## src/rtl/char_readout_pkg.sv

```systemverilog
// Shared constants and state encoding for the character readout path.
// The phase constants are also used by the pixel generator.
package char_readout_pkg;

  localparam int unsigned DEF_COLS   = 80;
  localparam int unsigned DEF_ROWS   = 30;
  localparam int unsigned DEF_ADDR_W = 13;

  // Cell phases: reads issue at 1/5, pixel generator latches at 3/7.
  localparam logic [2:0] CHAR_ISSUE = 3'd1;
  localparam logic [2:0] ATTR_ISSUE = 3'd5;
  localparam logic [2:0] CHAR_PHASE = 3'd3;
  localparam logic [2:0] ATTR_PHASE = 3'd7;

  typedef enum logic [1:0] {
    StIdle,
    StFetch,
    StDrain
  } stateT;

endpackage

```

## src/rtl/char_readout_if.sv

```systemverilog
// VRAM read port plus the readout stream towards the pixel generator.
interface char_readout_if import char_readout_pkg::*; #(
  parameter int unsigned ADDR_W = DEF_ADDR_W
) ();

  logic              vramRdEn;
  logic [ADDR_W-1:0] vramRdAddr;
  logic [7:0]        vramRdData;
  logic [7:0]        readoutData;
  logic [2:0]        readoutCount;
  logic              active;

  modport master (
    output vramRdEn, vramRdAddr, readoutData, readoutCount, active,
    input  vramRdData
  );

  modport slave (
    input  vramRdEn, vramRdAddr, readoutData, readoutCount, active,
    output vramRdData
  );

endinterface

```

## src/rtl/char_readout_vram_addr_counter.sv

```systemverilog
// VRAM address counters: row base, column address and column index, built
// from adders only so no multiplier is needed for the cell address.
module char_readout_vram_addr_counter import char_readout_pkg::*; #(
  parameter int unsigned COLS   = DEF_COLS,
  parameter int unsigned ROWS   = DEF_ROWS,
  parameter int unsigned ADDR_W = DEF_ADDR_W
) (
  input  logic              clk,
  input  logic              nrst,
  input  logic              clear,
  input  logic              load,
  input  logic              step,
  input  logic              rowEnd,
  output logic [ADDR_W-1:0] colAddr,
  output logic              lastCol
);

  localparam int unsigned       ColW        = (COLS > 1) ? $clog2(COLS) : 1;
  localparam logic [ADDR_W-1:0] RowStride   = ADDR_W'(2 * COLS);
  localparam logic [ADDR_W-1:0] LastRowBase = ADDR_W'(2 * COLS * (ROWS - 1));
  localparam logic [ColW-1:0]   LastColIdx  = ColW'(COLS - 1);

  logic [ADDR_W-1:0] rowBaseQ, rowBaseD;
  logic [ADDR_W-1:0] colAddrQ, colAddrD;
  logic [ColW-1:0]   colQ, colD;

  always_comb begin
    rowBaseD = rowBaseQ;
    colAddrD = colAddrQ;
    colD     = colQ;
    if (clear) begin
      rowBaseD = '0;
    end else if (rowEnd) begin
      rowBaseD = (rowBaseQ == LastRowBase) ? '0 : rowBaseQ + RowStride;
    end
    if (load) begin
      colAddrD = rowBaseQ;
      colD     = '0;
    end else if (step) begin
      colAddrD = colAddrQ + ADDR_W'(2);
      colD     = colQ + ColW'(1);
    end
  end

  always_ff @(posedge clk or negedge nrst) begin
    if (!nrst) begin
      rowBaseQ <= '0;
      colAddrQ <= '0;
      colQ     <= '0;
    end else begin
      rowBaseQ <= rowBaseD;
      colAddrQ <= colAddrD;
      colQ     <= colD;
    end
  end

  assign colAddr = colAddrQ;
  assign lastCol = (colQ == LastColIdx);

endmodule

```

## src/rtl/char_readout.sv

```systemverilog
// Character/attribute fetch sequencer: reads one byte pair per 8-cycle cell
// from VRAM and streams it to the pixel generator.
module char_readout import char_readout_pkg::*; #(
  parameter int unsigned COLS   = DEF_COLS,
  parameter int unsigned ROWS   = DEF_ROWS,
  parameter int unsigned ADDR_W = DEF_ADDR_W
) (
  input  logic                  clk,
  input  logic                  nrst,
  input  logic                  lineStart,
  input  logic                  frameStart,
  input  logic [3:0]            vCount,
  char_readout_if.master        bus
);

  localparam logic [2:0] CountHold = 3'd7;

  stateT             stateQ, stateD;
  logic [2:0]        countQ, countD;
  logic [3:0]        lineRowQ, lineRowD;
  logic [7:0]        dataQ;
  logic              load, step, rowEnd, clearRow;
  logic              lastCol;
  logic [ADDR_W-1:0] colAddr;
  logic              issueChar, issueAttr, capture;

  char_readout_vram_addr_counter #(
    .COLS   (COLS),
    .ROWS   (ROWS),
    .ADDR_W (ADDR_W)
  ) u_addr (
    .clk     (clk),
    .nrst    (nrst),
    .clear   (clearRow),
    .load    (load),
    .step    (step),
    .rowEnd  (rowEnd),
    .colAddr (colAddr),
    .lastCol (lastCol)
  );

  always_comb begin
    stateD   = stateQ;
    countD   = countQ;
    lineRowD = lineRowQ;
    load     = 1'b0;
    step     = 1'b0;
    rowEnd   = 1'b0;
    clearRow = 1'b0;
    if (frameStart) begin
      stateD   = StIdle;
      countD   = CountHold;
      clearRow = 1'b1;
    end else begin
      unique case (stateQ)
        StIdle: begin
          countD = CountHold;
          if (lineStart) begin
            stateD   = StFetch;
            countD   = 3'd0;
            lineRowD = vCount;
            load     = 1'b1;
          end
        end
        StFetch: begin
          countD = countQ + 3'd1;
          if (countQ == ATTR_PHASE) begin
            step = 1'b1;
            if (lastCol) begin
              stateD = StDrain;
              rowEnd = (lineRowQ == 4'd15);
            end
          end
        end
        StDrain: begin
          countD = countQ + 3'd1;
          if (countQ == 3'd7) begin
            stateD = StIdle;
            countD = CountHold;
          end
        end
        default: begin
          stateD = StIdle;
          countD = CountHold;
        end
      endcase
    end
  end

  assign issueChar = (stateQ == StFetch) && (countQ == CHAR_ISSUE);
  assign issueAttr = (stateQ == StFetch) && (countQ == ATTR_ISSUE);
  // VRAM data arrives the cycle after issue; register it so it is valid at the latch phase.
  assign capture   = (stateQ == StFetch) && !frameStart &&
                     ((countQ == CHAR_PHASE - 3'd1) || (countQ == ATTR_PHASE - 3'd1));

  always_ff @(posedge clk or negedge nrst) begin
    if (!nrst) begin
      stateQ   <= StIdle;
      countQ   <= CountHold;
      lineRowQ <= '0;
      dataQ    <= '0;
    end else begin
      stateQ   <= stateD;
      countQ   <= countD;
      lineRowQ <= lineRowD;
      if (capture) begin
        dataQ <= bus.vramRdData;
      end
    end
  end

  assign bus.vramRdEn     = issueChar | issueAttr;
  assign bus.vramRdAddr   = issueAttr ? colAddr + ADDR_W'(1) : (issueChar ? colAddr : '0);
  assign bus.readoutData  = dataQ;
  assign bus.readoutCount = countQ;
  assign bus.active       = (stateQ == StFetch);

endmodule
```

## src/flat_wrapper.sv

```systemverilog
// flat-port wrapper written by rule: the top's interface ports become plain ports
module char_readout_flat import char_readout_pkg::*;
#(
  parameter int unsigned COLS   = DEF_COLS,
  parameter int unsigned ROWS   = DEF_ROWS,
  parameter int unsigned ADDR_W = DEF_ADDR_W
)
  (clk, nrst, lineStart, frameStart, vCount, bus_vramRdEn, bus_vramRdAddr, bus_readoutData, bus_readoutCount, bus_active, bus_vramRdData);
  char_readout_if #(.ADDR_W(ADDR_W)) bus_i ();
  input  logic clk;
  input  logic nrst;
  input  logic lineStart;
  input  logic frameStart;
  input  logic [3:0] vCount;
  output wire logic [$bits(bus_i.vramRdEn)-1:0] bus_vramRdEn;
  output wire logic [$bits(bus_i.vramRdAddr)-1:0] bus_vramRdAddr;
  output wire logic [$bits(bus_i.readoutData)-1:0] bus_readoutData;
  output wire logic [$bits(bus_i.readoutCount)-1:0] bus_readoutCount;
  output wire logic [$bits(bus_i.active)-1:0] bus_active;
  input wire logic [$bits(bus_i.vramRdData)-1:0] bus_vramRdData;
  assign bus_vramRdEn = bus_i.vramRdEn;
  assign bus_vramRdAddr = bus_i.vramRdAddr;
  assign bus_readoutData = bus_i.readoutData;
  assign bus_readoutCount = bus_i.readoutCount;
  assign bus_active = bus_i.active;
  assign bus_i.vramRdData = bus_vramRdData;
  char_readout #(.COLS(COLS), .ROWS(ROWS), .ADDR_W(ADDR_W)) u_core (.clk(clk), .nrst(nrst), .lineStart(lineStart), .frameStart(frameStart), .vCount(vCount), .bus(bus_i));
endmodule
```

## config.mk

```make
export PLATFORM = asap7
export DESIGN_NAME = char_readout_flat
export DESIGN_NICKNAME = d
export VERILOG_FILES = /design/src/rtl/char_readout_pkg.sv /design/src/rtl/char_readout_if.sv /design/src/rtl/char_readout_vram_addr_counter.sv /design/src/rtl/char_readout.sv /design/src/flat_wrapper.sv
export SDC_FILE = /design/constraint.sdc
export NUM_CORES = 1
export LEC_CHECK = 0
export ABC_AREA = 1
export ABC_CLOCK_PERIOD_IN_PS = 1080
export BUFFER_PORTS_ARGS = -buffer_cell BUFx3_ASAP7_75t_R
export CELL_PAD_IN_SITES_DETAIL_PLACEMENT = 1
export CELL_PAD_IN_SITES_GLOBAL_PLACEMENT = 2
export CORE_AREA = 2 2 11.3 13.8
export CORNER = WC
export CTS_CLUSTER_SIZE = 24
export DETAILED_ROUTE_END_ITERATION = 6
export DIE_AREA = 0 0 13.3 15.8
export PLACE_DENSITY = 0.82
export REMOVE_ABC_BUFFERS = 1
export SYNTH_ARGS = -nofsm -noshare
export SYNTH_HDL_FRONTEND = slang
export SYNTH_SLANG_ARGS = --single-unit
```

## constraint.sdc

```tcl
# times in ps, capacitances in fF
create_clock -name clk -period 1080 [get_ports clk]
set_input_delay 216 -clock clk [delete_from_list [all_inputs] [get_ports clk]]
set_output_delay 216 -clock clk [all_outputs]
set_load 3 [all_outputs]
```

==> parameters.txt, run 1 <==
Parameter                              Value

Synth
  Proportion of netlist area held by the largest area contributor    about two fifths
  Most frequently used flop master after synthesis    DFFASRHQNx1
  Synthesized area per cell    approximately 0.13 um^2
  Post-synth top cells    44 x DFFASRHQNx1, 44 x INVx1, 40 x NOR2x1, 37 x NAND2x1, 23 x AO21x1
  Sequential cell area fraction in the yosys report    39.58%
  Count of warnings emitted by yosys    1
  Dominant cells by area after synthesis    DFFASRHQNx1 40%, NOR2x1 8.3%, NAND2x1 7.7%
  Number of distinct standard cells referenced by the synthesized netlist    33
  Library cell occupying the most area in the post-synthesis netlist    DFFASRHQNx1
  Total of flip-flops plus latches after synthesis    44
  Netlist area before placement    42.14 um^2
  Proportion of register bits with asynchronous set or reset after synthesis    100.0%
  Post-Synthesis Cells    313

Placed design
  Port Buffer Count    41
  Cell area after placement    between 40 and 50 um^2
  Pre-CTS WS    496.4 ps
  Last weighted congestion value of the routability-driven placer    0.5325
  Post-detail-place hpwl    637.7 um

Die
  Total Die Area    around 210 um^2
  Effective utilization at floorplan    ~40%
  Core Rows    43
  Core ar.    107.2 um^2
  Die Wd    between 10 and 15 um
  Boundary Pins    42
  Height of the die    about 16 um

GRT
  Pin count of the biggest net entering global routing    between 40 and 50
  Global-route wire length before repair    between 1 and 1.5 mm
  Vias in the first global route    about 2.8k
  Total global-route track usage    around 4.8%
  Remaining Overflow, GRT    0

Route
  Antenna-violating nets left    0
  Detailed router's first-iteration violation count    44
  Final routed DRC violation total    0
  Detailed-route wire length per cell    1.664 um
  Vias    2684
  Routed wire length    807 um
  1st-pass router iterations    4
  Via density    5.534

STA
  Final period util    62.62%
  Count of final setup violators    0
  Post-route clock skew    5.309 ps
  Final critical delay including setup and external delays    a little under 700 ps
  Peak clock frequency supported by timing    1479 MHz
  Slew at the pin closest to its max-slew limit    around 210 ps
  Post-Route Setup TNS    0 ps
  Slew HR    33.12%
  Post-Route Hold Slack    91.43 ps
  Unrepaired setup endpoints after global routing    no
  Number of failing hold endpoints at the final stage    0
  Smallest setup slack after layout    403.7 ps
  Max Slew Vio Count    0

Worst hold path
  Min-Delay Path Depth    1
  End point of the worst hold path    u_core.u_addr.colAddr[2]$_DFFE_PN0P_
  Worst Hold Class    reg -> reg
  Startpoint of the lowest-slack hold path    u_core.u_addr.colAddr[2]$_DFFE_PN0P_

Clock tree
  Setup repair bufs after CTS    0
  Clock net sink count    44
  Max H-tree Level    2
  CTS Buf Count    5
  Clock tree root buffer cell    BUFx4
  Clock tree from TritonCTS    built
  Clock latency of the later-clocked register in the worst-skew pair    83 ps
  Clock-pin transition on the worst setup and hold timing paths    39 ps
  Largest buffer count on any clock path    2
  Count of hold-fix buffers inserted at cts    0
  Post-CTS Resized    0

Status
  Run status    complete, no violations

Power
  Worst IR drop on VDD    between 1 and 1.5 mV
  Pwr dens    2166 nW/um^2
  Total power    around 0.11 mW
  Leakage dissipation    526.1 nW

Critical path
  Destination of the worst register-to-register timing path    u_core.u_addr.colQ[5]$_DFFE_PN0P_
  Startpoint of the most critical register-to-register path    u_core.stateQ[1]$_DFFE_PN0P_
  CP startpoint kind    register
  Slack of the worst reg-to-reg path    between 600 and 700 ps
  Critical Setup Path Class    reg -> out
  Critical path peak fanout    14
  Arrival time worst endpoint    460 ps
  Endpoint kind of the worst setup timing path    output pin
  Req. time, crit path    864 ps
  Number of cells on the worst reg-to-reg path    5

Job
  Max-capacitance violation count    0

Final layout
  Area growth syn-to-layout    19.31%
  Layout net count    414
  Antenna diodes    0
  Fill cell instance count of the final layout    755
  Ratio of cells with drive above 1 in the final layout    28.57%
  Layout Cell Area excl Fill    between 50 and 60 um^2
[report_power, final]
part	internal (mW)	total (mW)	switching (mW)
Sequential	0.0375	0.0438	0.00619
Combinational	0.0185	0.0424	0.0235
Clock	0.0101	0.0227	0.0126
Total	0.0660	0.109	0.0423
[placed cells by master (no fill, tap or decap), types with 2 or more instances in the layout]
cell type    count
INVx1           44
DFFASRHQNx1     44
TIEHIx1         44
BUFx3           41
NOR2x1          40
NAND2x1         37
AO21x1          23
OAI21x1         21
AND2x2          19
NAND2x2         11
AND3x1          10
AOI21x1         10
OA21x2           8
XOR2x2           6
OR3x1            5
BUFx4            5
NAND3x1          4
INVx2            3
NOR2x2           3
NAND3x2          2
OR2x2            2
INVx4            2
AO21x2           2
AND3x2           2
AOI211x1         2
[cells by family (layout without fill, tap and decap cells)]
group	Yosys count	count (layout)	synth area share [%]
other	1	44	0.1038
XOR/XNOR	7	7	2.664
buffers and inverters	56	99	7.232
AND/OR/NAND/NOR	138	138	33.25
flip-flops	44	44	39.58
AO/OA/AOI/OAI	67	67	17.16
[sequential cells by signal, indices dropped and copies added, names as in the netlist]
| signal | count |
|---|---|
| u_core.u_addr.rowBaseQ | 8 |
| u_core.u_addr.colAddr | 12 |
| u_core.stateQ | 2 |
| u_core.lineRowQ | 4 |
| u_core.bus.readoutCount | 3 |
| u_core.bus.readoutData | 8 |
| u_core.u_addr.colQ | 7 |
[how the worst max path moves through the flow]
stage | start | endpoint | slack (ps) | cells past startpoint
global route | u_core.stateQ[1]$_DFFE_PN0P_ | bus_vramRdAddr[8] | 381 | 4
CTS | u_core.stateQ[1]$_DFFE_PN0P_ | bus_vramRdAddr[8] | 397 | 4
floorplan | u_core.bus.readoutCount[0]$_DFF_PN1_ | bus_vramRdAddr[0] | 530 | 4
global placement | u_core.stateQ[1]$_DFFE_PN0P_ | bus_vramRdAddr[8] | 503 | 4
detailed placement | u_core.stateQ[1]$_DFFE_PN0P_ | bus_vramRdAddr[8] | 496 | 4
finish | u_core.stateQ[1]$_DFFE_PN0P_ | bus_vramRdAddr[8] | 404 | 4
[worst max-delay path: stages (launching register included)]
cell,delay [ps]
DFFASRHQNx1,140
NAND2x1,63
NOR2x1,81
AND2x2,56
BUFx3,32
[cell type report]
class / instances / area [um^2] / share of cell area (%)
tie cells: 44 / 1.925 / 3.828
clock inverters: 1 / 0.08748 / 0.1740
flip-flops and latches: 44 / 16.68 / 33.18
repair buffers: 41 / 3.587 / 7.135
multi-input cells: 212 / 22.37 / 44.49
inverters: 50 / 2.362 / 4.698
clock buffers: 7 / 0.7582 / 1.508
well taps: 86 / 2.508 / 4.988
[through the flow]
| step | util, % | instances |
|---|---|---|
| finish | 46.89 | 485 |
| detailed placement | 46.10 | 477 |
| global placement | 46.10 | 477 |
| CTS | 46.89 | 485 |
| floorplan | - | 350 |
| global route | 46.89 | 485 |
[metal layers]
metal	vias up	wire length (um)	global-route usage, %
M1	1100	-	-
M3	78	415	10.58
M7	-	0	0
M2	1484	326	9.953
M4	22	37	1.325
M5	0	28	1.387
M6	0	0	0
Power figures use the tool's default switching activity.
==> run 2: changes to the inputs <==
--- a/config.mk
+++ b/config.mk
@@ -6,16 +6,16 @@
 export NUM_CORES = 1
 export LEC_CHECK = 0
 export ABC_AREA = 1
-export ABC_CLOCK_PERIOD_IN_PS = 1080
+export ABC_CLOCK_PERIOD_IN_PS = 558
 export BUFFER_PORTS_ARGS = -buffer_cell BUFx3_ASAP7_75t_R
 export CELL_PAD_IN_SITES_DETAIL_PLACEMENT = 1
 export CELL_PAD_IN_SITES_GLOBAL_PLACEMENT = 2
-export CORE_AREA = 2 2 11.3 13.8
+export CORE_AREA = 2 2 12 14.6
 export CORNER = WC
 export CTS_CLUSTER_SIZE = 24
 export DETAILED_ROUTE_END_ITERATION = 6
-export DIE_AREA = 0 0 13.3 15.8
-export PLACE_DENSITY = 0.82
+export DIE_AREA = 0 0 14 16.6
+export PLACE_DENSITY = 0.76
 export REMOVE_ABC_BUFFERS = 1
 export SYNTH_ARGS = -nofsm -noshare
 export SYNTH_HDL_FRONTEND = slang
==> constraint.sdc (replaced) <==
# times in ps, capacitances in fF
create_clock -name clk -period 558 [get_ports clk]
set_input_delay 111.6 -clock clk [delete_from_list [all_inputs] [get_ports clk]]
set_output_delay 111.6 -clock clk [all_outputs]
set_load 3 [all_outputs]
==> parameters.txt, run 2 (same netlist as run 1, synthesis figures left out) <==
Parameter                              Value

Worst hold path
  Worst Hold Class    in -> reg
  Startpoint of the lowest-slack hold path    bus_vramRdData[3]

Route
  Length of routed M3 wiring    438 um (+5.5%)
  Sum of M4 wire segment lengths after detailed routing    46 um (+24%)
  Antenna-violating nets left    0 (unchanged)
  Vias    2753 (+2.6%)
  Routed wire length    865 um (+7.2%)
  Detailed router's first-iteration violation count    37 (-16%)
  Via density    5.573 (+0.70%)
  Final routed DRC violation total    0 (unchanged)
  1st-pass router iterations    3 (-1)
  Sum of routed wire segments on M2    353 um (+8.3%)
  Detailed-route wire length per cell    1.751 um (+5.2%)

Placed design
  Last weighted congestion value of the routability-driven placer    0.5088 (-4.5%)
  Port Buffer Count    41 (unchanged)
  Post-detail-place hpwl    643 um (+0.83%)
  Placed insts    483 (+1.3%)

Power
  Leakage dissipation    531.4 nW (+1.0%)
  Pwr dens    4167 nW/um^2 (+92%)
  Worst IR drop on VDD    1.795 mV (+59%)

GRT
  Remaining Overflow, GRT    0 (unchanged)
  Vias in the first global route    2794 (+0.61%)
  Global-route wire length before repair    1.395 mm (+4.1%)
  Pin count of the biggest net entering global routing    45 (unchanged)
  Total global-route track usage    4.556% (-0.26 points)

STA
  Max Slew Vio Count    0 (unchanged)
  Peak clock frequency supported by timing    1922 MHz
  Final critical delay including setup and external delays    520.3 ps
  Slew at the pin closest to its max-slew limit    219.5 ps (+5.487 ps)
  Slew HR    31.41% (-1.7 points)
  Count of final setup violators    0 (unchanged)
  Unrepaired setup endpoints after global routing    no
  Post-route clock skew    6.606 ps (+1.298 ps)
  Post-Route Setup TNS    0 ps (unchanged)
  Number of failing hold endpoints at the final stage    0 (unchanged)
  Final period util    93.24%

Critical path
  CP startpoint kind    register
  CP delay by family, top    simple AND/OR/NAND/NOR gates
  Endpoint kind of the worst setup timing path    output pin
  Critical path peak fanout    7 (-7)
  Master of the slowest instance on the critical path    DFFASRHQNx1
  Startpoint of the most critical register-to-register path    u_core.stateQ[1]$_DFFE_PN0P_
  Startpoint of the worst setup timing path    u_core.bus.readoutCount[0]$_DFF_PN1_
  Count of buffering cells on the critical path with inverters included    2 (+1)
  Req. time, crit path    446 ps (-418 ps)
  Arrival time worst endpoint    409 ps (-52 ps)
  Critical path, cell by cell    INVx1 -> NAND2x1 -> NOR2x2 -> AND2x2 -> BUFx3
  Critical Setup Path Class    reg -> out
  Slowest cell delay on critical path    104 ps (-36 ps)

Die
  Core Rows    46 (+7.0%)
  Effective utilization at floorplan    34.14% (-5.2 points)
  Core ar.    123.4 um^2 (+15%)
  Die Wd    14 um (+5.3%)
  Boundary Pins    42 (unchanged)
  Height of the die    16.60 um (+5.1%)
  Total Die Area    232.4 um^2 (+11%)

Clock tree
  Clock tree from TritonCTS    built
  CTS Buf Count    5 (unchanged)
  Clock latency of the later-clocked register in the worst-skew pair    86 ps (+2 ps)
  Clock tree root buffer cell    BUFx4
  Clock net sink count    44 (unchanged)
  Max H-tree Level    2 (unchanged)
  Clock-pin transition on the worst setup and hold timing paths    44 ps (+5 ps)
  Largest buffer count on any clock path    2 (unchanged)
  Count of hold-fix buffers inserted at cts    0 (unchanged)

Final layout
  Area growth syn-to-layout    20.55%
  Antenna diodes    0 (unchanged)
  Final cell count without fillers    494 (+1.9%)
  Layout net count    417 (+0.72%)
  Commonest cells after routing, fill and taps aside    44 x INVx1, 44 x DFFASRHQNx1, 44 x TIEHIx1, 41 x BUFx3, 39 x NOR2x1
  Flip-flop count of the largest register, all copies and words added    12 (unchanged)
  Ratio of cells with drive above 1 in the final layout    29.60% (+1.0 points)

Job
  Max-capacitance violation count    0 (unchanged)

Status
  Run status    complete, no violations
## run 2: cell count changes in the layout (fill, tap and decap cells not counted)
cell,before,now
INVx4,2,1
NAND2x1,37,36
BUFx2,1,2
NOR2x1,40,39
NOR2x2,3,5
INVx3,1,2
NAND2x2,11,12
INVx5,1,3
BUFx8,1,0
## run 2: routing by layer
layer	part of all wire, %	global-route usage [%]	up-vias
M1	-	-	1107
M2	41	9.911	1527
M3	51	9.385	92
M4	5.3	1.378	27
M5	3.1	1.373	0
M6	0	0	0
M7	0	0	-
## run 2: where the power goes
part           leakage (nW)  internal [mW]  switching [mW]
Combinational           427         0.0365          0.0482
Clock                  12.8         0.0153          0.0275
Sequential             91.1         0.0725          0.0113
## run 2: area by class of cell
cell class                      instances  area, um^2
Inverter                               50       2.362
Clock buffer                            5      0.5103
Multi-Input combinational cell        213       22.63
Sequential cell                        44       16.68
Fill cell                             799       72.61
Tap cell                               92       2.683
Tie cell                               44       1.925
Timing Repair Buffer                   43       3.732
Clock inverter                          3      0.2770
## run 2: worst reg2reg max path: stages (launching register included)
cell and delay, ps:
DFFASRHQNx1 114, BUFx2 57, NAND3x2 63, NOR2x2 78, AND2x2 60, XOR2x2 43
NOR2x1 15
## run 2: what timing repair did
item	4_1_cts	5_1_grt
endpoints found under the setup margin	13	10
gates resized for setup	1	2
setup buffers	1	1
cloned	0	1
pin swaps	0	1
## run 2: final timing paths
check / end / slack [ps] / cells past startpoint
max: bus_vramRdAddr[9] / 38 / 5
min: u_core.bus.readoutData[3]$_DFFE_PN0P_ / 48 / 2
max reg2reg: u_core.u_addr.colQ[5]$_DFFE_PN0P_ / 105 / 6
min reg2reg: u_core.u_addr.colAddr[2]$_DFFE_PN0P_ / 91 / 1
max in group asynchronous: u_core.bus.readoutCount[0]$_DFF_PN1_ / 397 / 1
min in group asynchronous: u_core.u_addr.colAddr[11]$_DFFE_PN0P_ / 57 / 1
## run 2: through the flow
stage	instance area [um^2]	setup slack, ps	power, mW	hold slack (ps)	util (%)
5_1_grt	50.80	17.27	0.2214	40.71	41.16
4_1_cts	50.52	13.96	0.2135	43.85	40.94
3_3_place_gp	49.60	84.06	0.1687	90.90	40.19
3_5_place_dp	49.60	75.99	0.1698	92.23	40.19
6_report	50.80	37.70	0.2116	47.63	41.16
2_1_floorplan	43.33	112.4	0.1453	68.76	-
==> run 3: changes to the inputs <==
--- a/config.mk
+++ b/config.mk
@@ -5,16 +5,15 @@
 export SDC_FILE = /design/constraint.sdc
 export NUM_CORES = 1
 export LEC_CHECK = 0
-export ABC_AREA = 1
 export ABC_CLOCK_PERIOD_IN_PS = 558
 export BUFFER_PORTS_ARGS = -buffer_cell BUFx3_ASAP7_75t_R
 export CELL_PAD_IN_SITES_DETAIL_PLACEMENT = 1
 export CELL_PAD_IN_SITES_GLOBAL_PLACEMENT = 2
-export CORE_AREA = 2 2 12 14.6
+export CORE_AREA = 2 2 11.3 13.7
 export CORNER = WC
 export CTS_CLUSTER_SIZE = 24
 export DETAILED_ROUTE_END_ITERATION = 6
-export DIE_AREA = 0 0 14 16.6
+export DIE_AREA = 0 0 13.3 15.7
 export PLACE_DENSITY = 0.76
 export REMOVE_ABC_BUFFERS = 1
 export SYNTH_ARGS = -nofsm -noshare
==> parameters.txt, run 3 <==
Parameter                              Value

Final layout
  Layout net count    353 (-15%)
  Flip-flop count of the largest register, all copies and words added    12 (unchanged)
  Commonest cells after routing, fill and taps aside    44 x DFFASRHQNx1, 44 x TIEHIx1, 43 x BUFx3, 27 x NOR2x1, 24 x INVx1
  Antenna diodes    0 (unchanged)
  Fill cell instance count of the final layout    674 (-16%)
  Ratio of cells with drive above 1 in the final layout    28.11% (-1.5 points)
  Final cell count without fillers    422 (-15%)
  Area growth syn-to-layout    22.34%

Critical path
  Critical path peak fanout    14 (+7)
  Destination of the worst register-to-register timing path    u_core.u_addr.colQ[6]$_DFFE_PN0P_
  Req. time, crit path    446 ps (about the same)
  Endpoint kind of the worst setup timing path    output pin
  Worst setup endpoint    bus_vramRdAddr[10]
  Startpoint of the most critical register-to-register path    u_core.bus.readoutCount[2]$_DFF_PN1_
  Critical Setup Path Class    reg -> out
  Number of cells on the worst reg-to-reg path    6 (unchanged)
  Arrival time worst endpoint    422 ps (+14 ps)
  CP startpoint kind    register
  Slack of the worst reg-to-reg path    67 ps (-38 ps)
  Startpoint of the worst setup timing path    u_core.bus.readoutCount[1]$_DFF_PN1_

Route
  Antenna-violating nets left    0 (unchanged)
  1st-pass router iterations    3 (unchanged)
  Via density    6.090 (+9.3%)
  Detailed-route wire length per cell    1.938 um (+11%)
  Vias    2570 (-6.6%)
  Routed wire length    818 um (-5.4%)
  Final routed DRC violation total    0 (unchanged)
  Detailed router's first-iteration violation count    39 (+5.4%)

STA
  Final critical delay including setup and external delays    534.0 ps (+13.67 ps)
  Slew HR    33.40% (+2.0 points)
  Peak clock frequency supported by timing    1873 MHz (-2.6%)
  Final period util    95.69% (+2.5 points)
  Number of failing hold endpoints at the final stage    0 (unchanged)
  Slew at the pin closest to its max-slew limit    213.1 ps (-6.383 ps)
  Count of final setup violators    0 (unchanged)
  Unrepaired setup endpoints after global routing    no
  Post-route clock skew    5.952 ps (-0.6540 ps)
  Post-Route Setup TNS    0 ps (unchanged)
  Max Slew Vio Count    0 (unchanged)

Power
  Leakage dissipation    441.0 nW (-17%)
  Sequential Power Share    42.8% (+3.2 points)
  Combinational share of power    31.3% (-8.9 points)
  Total internal power    0.1030 mW (-17%)
  Pwr dens    3667 nW/um^2 (-12%)
  Net Sw Frac    36.35% (-4.7 points)
  Worst IR drop on VDD    1.602 mV (-11%)
  Net Sw Power    0.05909 mW (-32%)
  Share of power burned in the clock network    25.9% (+5.7 points)

GRT
  Vias in the first global route    2453 (-12%)
  Remaining Overflow, GRT    0 (unchanged)
  Pin count of the biggest net entering global routing    45 (unchanged)
  Global-route wire length before repair    1.284 mm (-8.0%)
  Total global-route track usage    4.760% (+0.20 points)

Synth
  Post-Synthesis Cells    254 (-19%)
  Post-synth top cells    44 x DFFASRHQNx1, 27 x NOR2x1, 25 x INVx1, 18 x NAND2x1, 17 x AO21x1
  Total of flip-flops plus latches after synthesis    44 (unchanged)
  Sequential cell area fraction in the yosys report    46.04% (+6.5 points)
  Library cell occupying the most area in the post-synthesis netlist    DFFASRHQNx1
  Cell with the most instances after synthesis    DFFASRHQNx1
  Synthesized area per cell    0.1426 um^2 (+6.0%)
  Proportion of register bits with asynchronous set or reset after synthesis    100.0% (unchanged)
  Count of warnings emitted by yosys    1 (unchanged)
  Number of distinct standard cells referenced by the synthesized netlist    25 (-24%)
  Proportion of netlist area held by the largest area contributor    46.04% (+6.5 points)
  Dominant cells by area after synthesis    DFFASRHQNx1 46%, NOR2x1 6.5%, NAND2x1 4.3%
  Most frequently used flop master after synthesis    DFFASRHQNx1
  Netlist area before placement    36.23 um^2 (-14%)

Clock tree
  Max H-tree Level    2 (unchanged)
  Clock tree from TritonCTS    built
  Clock-pin transition on the worst setup and hold timing paths    43 ps (about the same)
  Largest buffer count on any clock path    2 (unchanged)
  Setup repair bufs after CTS    0 (-1)
  Clock tree root buffer cell    BUFx4
  CTS Buf Count    5 (unchanged)
  Clock net sink count    44 (unchanged)
  Clock latency of the later-clocked register in the worst-skew pair    85 ps (about the same)
  Count of hold-fix buffers inserted at cts    0 (unchanged)

Die
  Core ar.    104.7 um^2 (-15%)
  Height of the die    15.70 um (-5.4%)
  Die Wd    13.30 um (-5.0%)
  Boundary Pins    42 (unchanged)
  Total Die Area    208.8 um^2 (-10%)
  Core Rows    42 (-8.7%)
  Effective utilization at floorplan    34.60% (+0.46 points)

Job
  Max-capacitance violation count    0 (unchanged)

Placed design
  Post-detail-place hpwl    622.1 um (-3.3%)
  Last weighted congestion value of the routability-driven placer    0.5198 (+2.2%)
  Placed insts    414 (-14%)
  Port Buffer Count    41 (unchanged)

Worst hold path
  Worst Hold Class    in -> reg

Status
  Run status    complete, no violations
-- run 3: changes by cell type in the layout (fill, tap and decap cells not counted), sizes merged, moves of 6 or more --
cell / previous run / this run
OR4: 0 / 14
BUF: 48 / 55
AO21: 25 / 17
AOI21: 10 / 3
OAI21: 21 / 10
NAND3: 6 / 0
OR3: 5 / 14
NAND2: 48 / 18
OR5: 0 / 6
AND2: 19 / 7
NOR2: 44 / 27
INV: 53 / 28
-- run 3: layout make-up --
| cell class | instances | area (um^2) | area share (%) |
|---|---|---|---|
| Multi-Input combinational cell | 167 | 17.10 | 38.59 |
| Sequential cell | 44 | 16.68 | 37.63 |
| Timing Repair Buffer | 50 | 4.272 | 9.638 |
| Tap cell | 84 | 2.449 | 5.526 |
| Tie cell | 44 | 1.925 | 4.342 |
| Inverter | 25 | 1.108 | 2.500 |
| Clock buffer | 5 | 0.5103 | 1.151 |
| Clock inverter | 3 | 0.2770 | 0.6250 |
-- run 3: metrics by stage --
stage | utilization, % | power, mW | hold WS, ps | setup slack (ps) | instance area (um^2)
finish | 42.33 | 0.1625 | 48.45 | 24.03 | 44.32
global route | 42.33 | 0.1697 | 42.31 | 1.860 | 44.32
CTS | 42.31 | 0.1647 | 45.38 | 8.964 | 44.31
detailed placement | 41.55 | 0.1228 | 82.68 | 76.65 | 43.51
global placement | 41.55 | 0.1221 | 82.89 | 81.33 | 43.51
floorplan | - | 0.1045 | 68.76 | 56.27 | 36.80
-- run 3: cells by family after synthesis --
| logic type | synth area share (%) |
|---|---|
| AOI/OAI and AO/OA | 15.81 |
| xor gates and xnor gates | 4.427 |
| other | 0.1207 |
| buffers and inverters | 6.640 |
| and+or+nand+nor | 26.96 |
| DFF | 46.04 |
-- run 3: worst min-delay path by stage --
| stage | from | cells after the start | end | slack, ps |
|---|---|---|---|---|
| floorplan | nrst | 0 | u_core.bus.readoutCount[0]$_DFF_PN1_ | 69 |
| global placement | u_core.u_addr.rowBaseQ[12]$_DFFE_PN0P_ | 1 | u_core.u_addr.rowBaseQ[12]$_DFFE_PN0P_ | 83 |
| detailed placement | u_core.u_addr.rowBaseQ[12]$_DFFE_PN0P_ | 1 | u_core.u_addr.rowBaseQ[12]$_DFFE_PN0P_ | 83 |
| CTS | vCount[2] | 2 | u_core.lineRowQ[2]$_DFFE_PN0P_ | 45 |
| global route | vCount[2] | 2 | u_core.lineRowQ[2]$_DFFE_PN0P_ | 42 |
| finish | vCount[2] | 2 | u_core.lineRowQ[2]$_DFFE_PN0P_ | 48 |
-- run 3: repair_timing --
item / in CTS / in global routing
cloned: 0 / 0
pin swaps: 0 / 0
gates resized for setup: 1 / 1
setup endpoints to repair: 14 / 14
-- run 3: per-layer routing --
metal,GRT usage (%),wire length (um),vias to the layer above
M7,0,0,-
M6,0,0,0
M1,-,-,987
M2,10.44,341,1462
M5,1.713,25,0
M3,9.641,396,105
M4,1.316,55,16
-- run 3: power groups by stage --
stage                     combinational [mW]  clock [mW]  sequential [mW]
after floorplan                       0.0326           0           0.0719
after global placement                0.0510           0           0.0711
after detailed placement              0.0515           0           0.0713
after CTS                             0.0517      0.0434           0.0696
after global routing                  0.0538      0.0456           0.0702
final                                 0.0509      0.0420           0.0696
-- run 3: critical path, stage by stage, from the launching register on --
cell and delay (ps):
DFFASRHQNx1 105, BUFx2 49, INVx1 25, OR3x1 28
BUFx3 57, NOR2x1 31, BUFx3 38
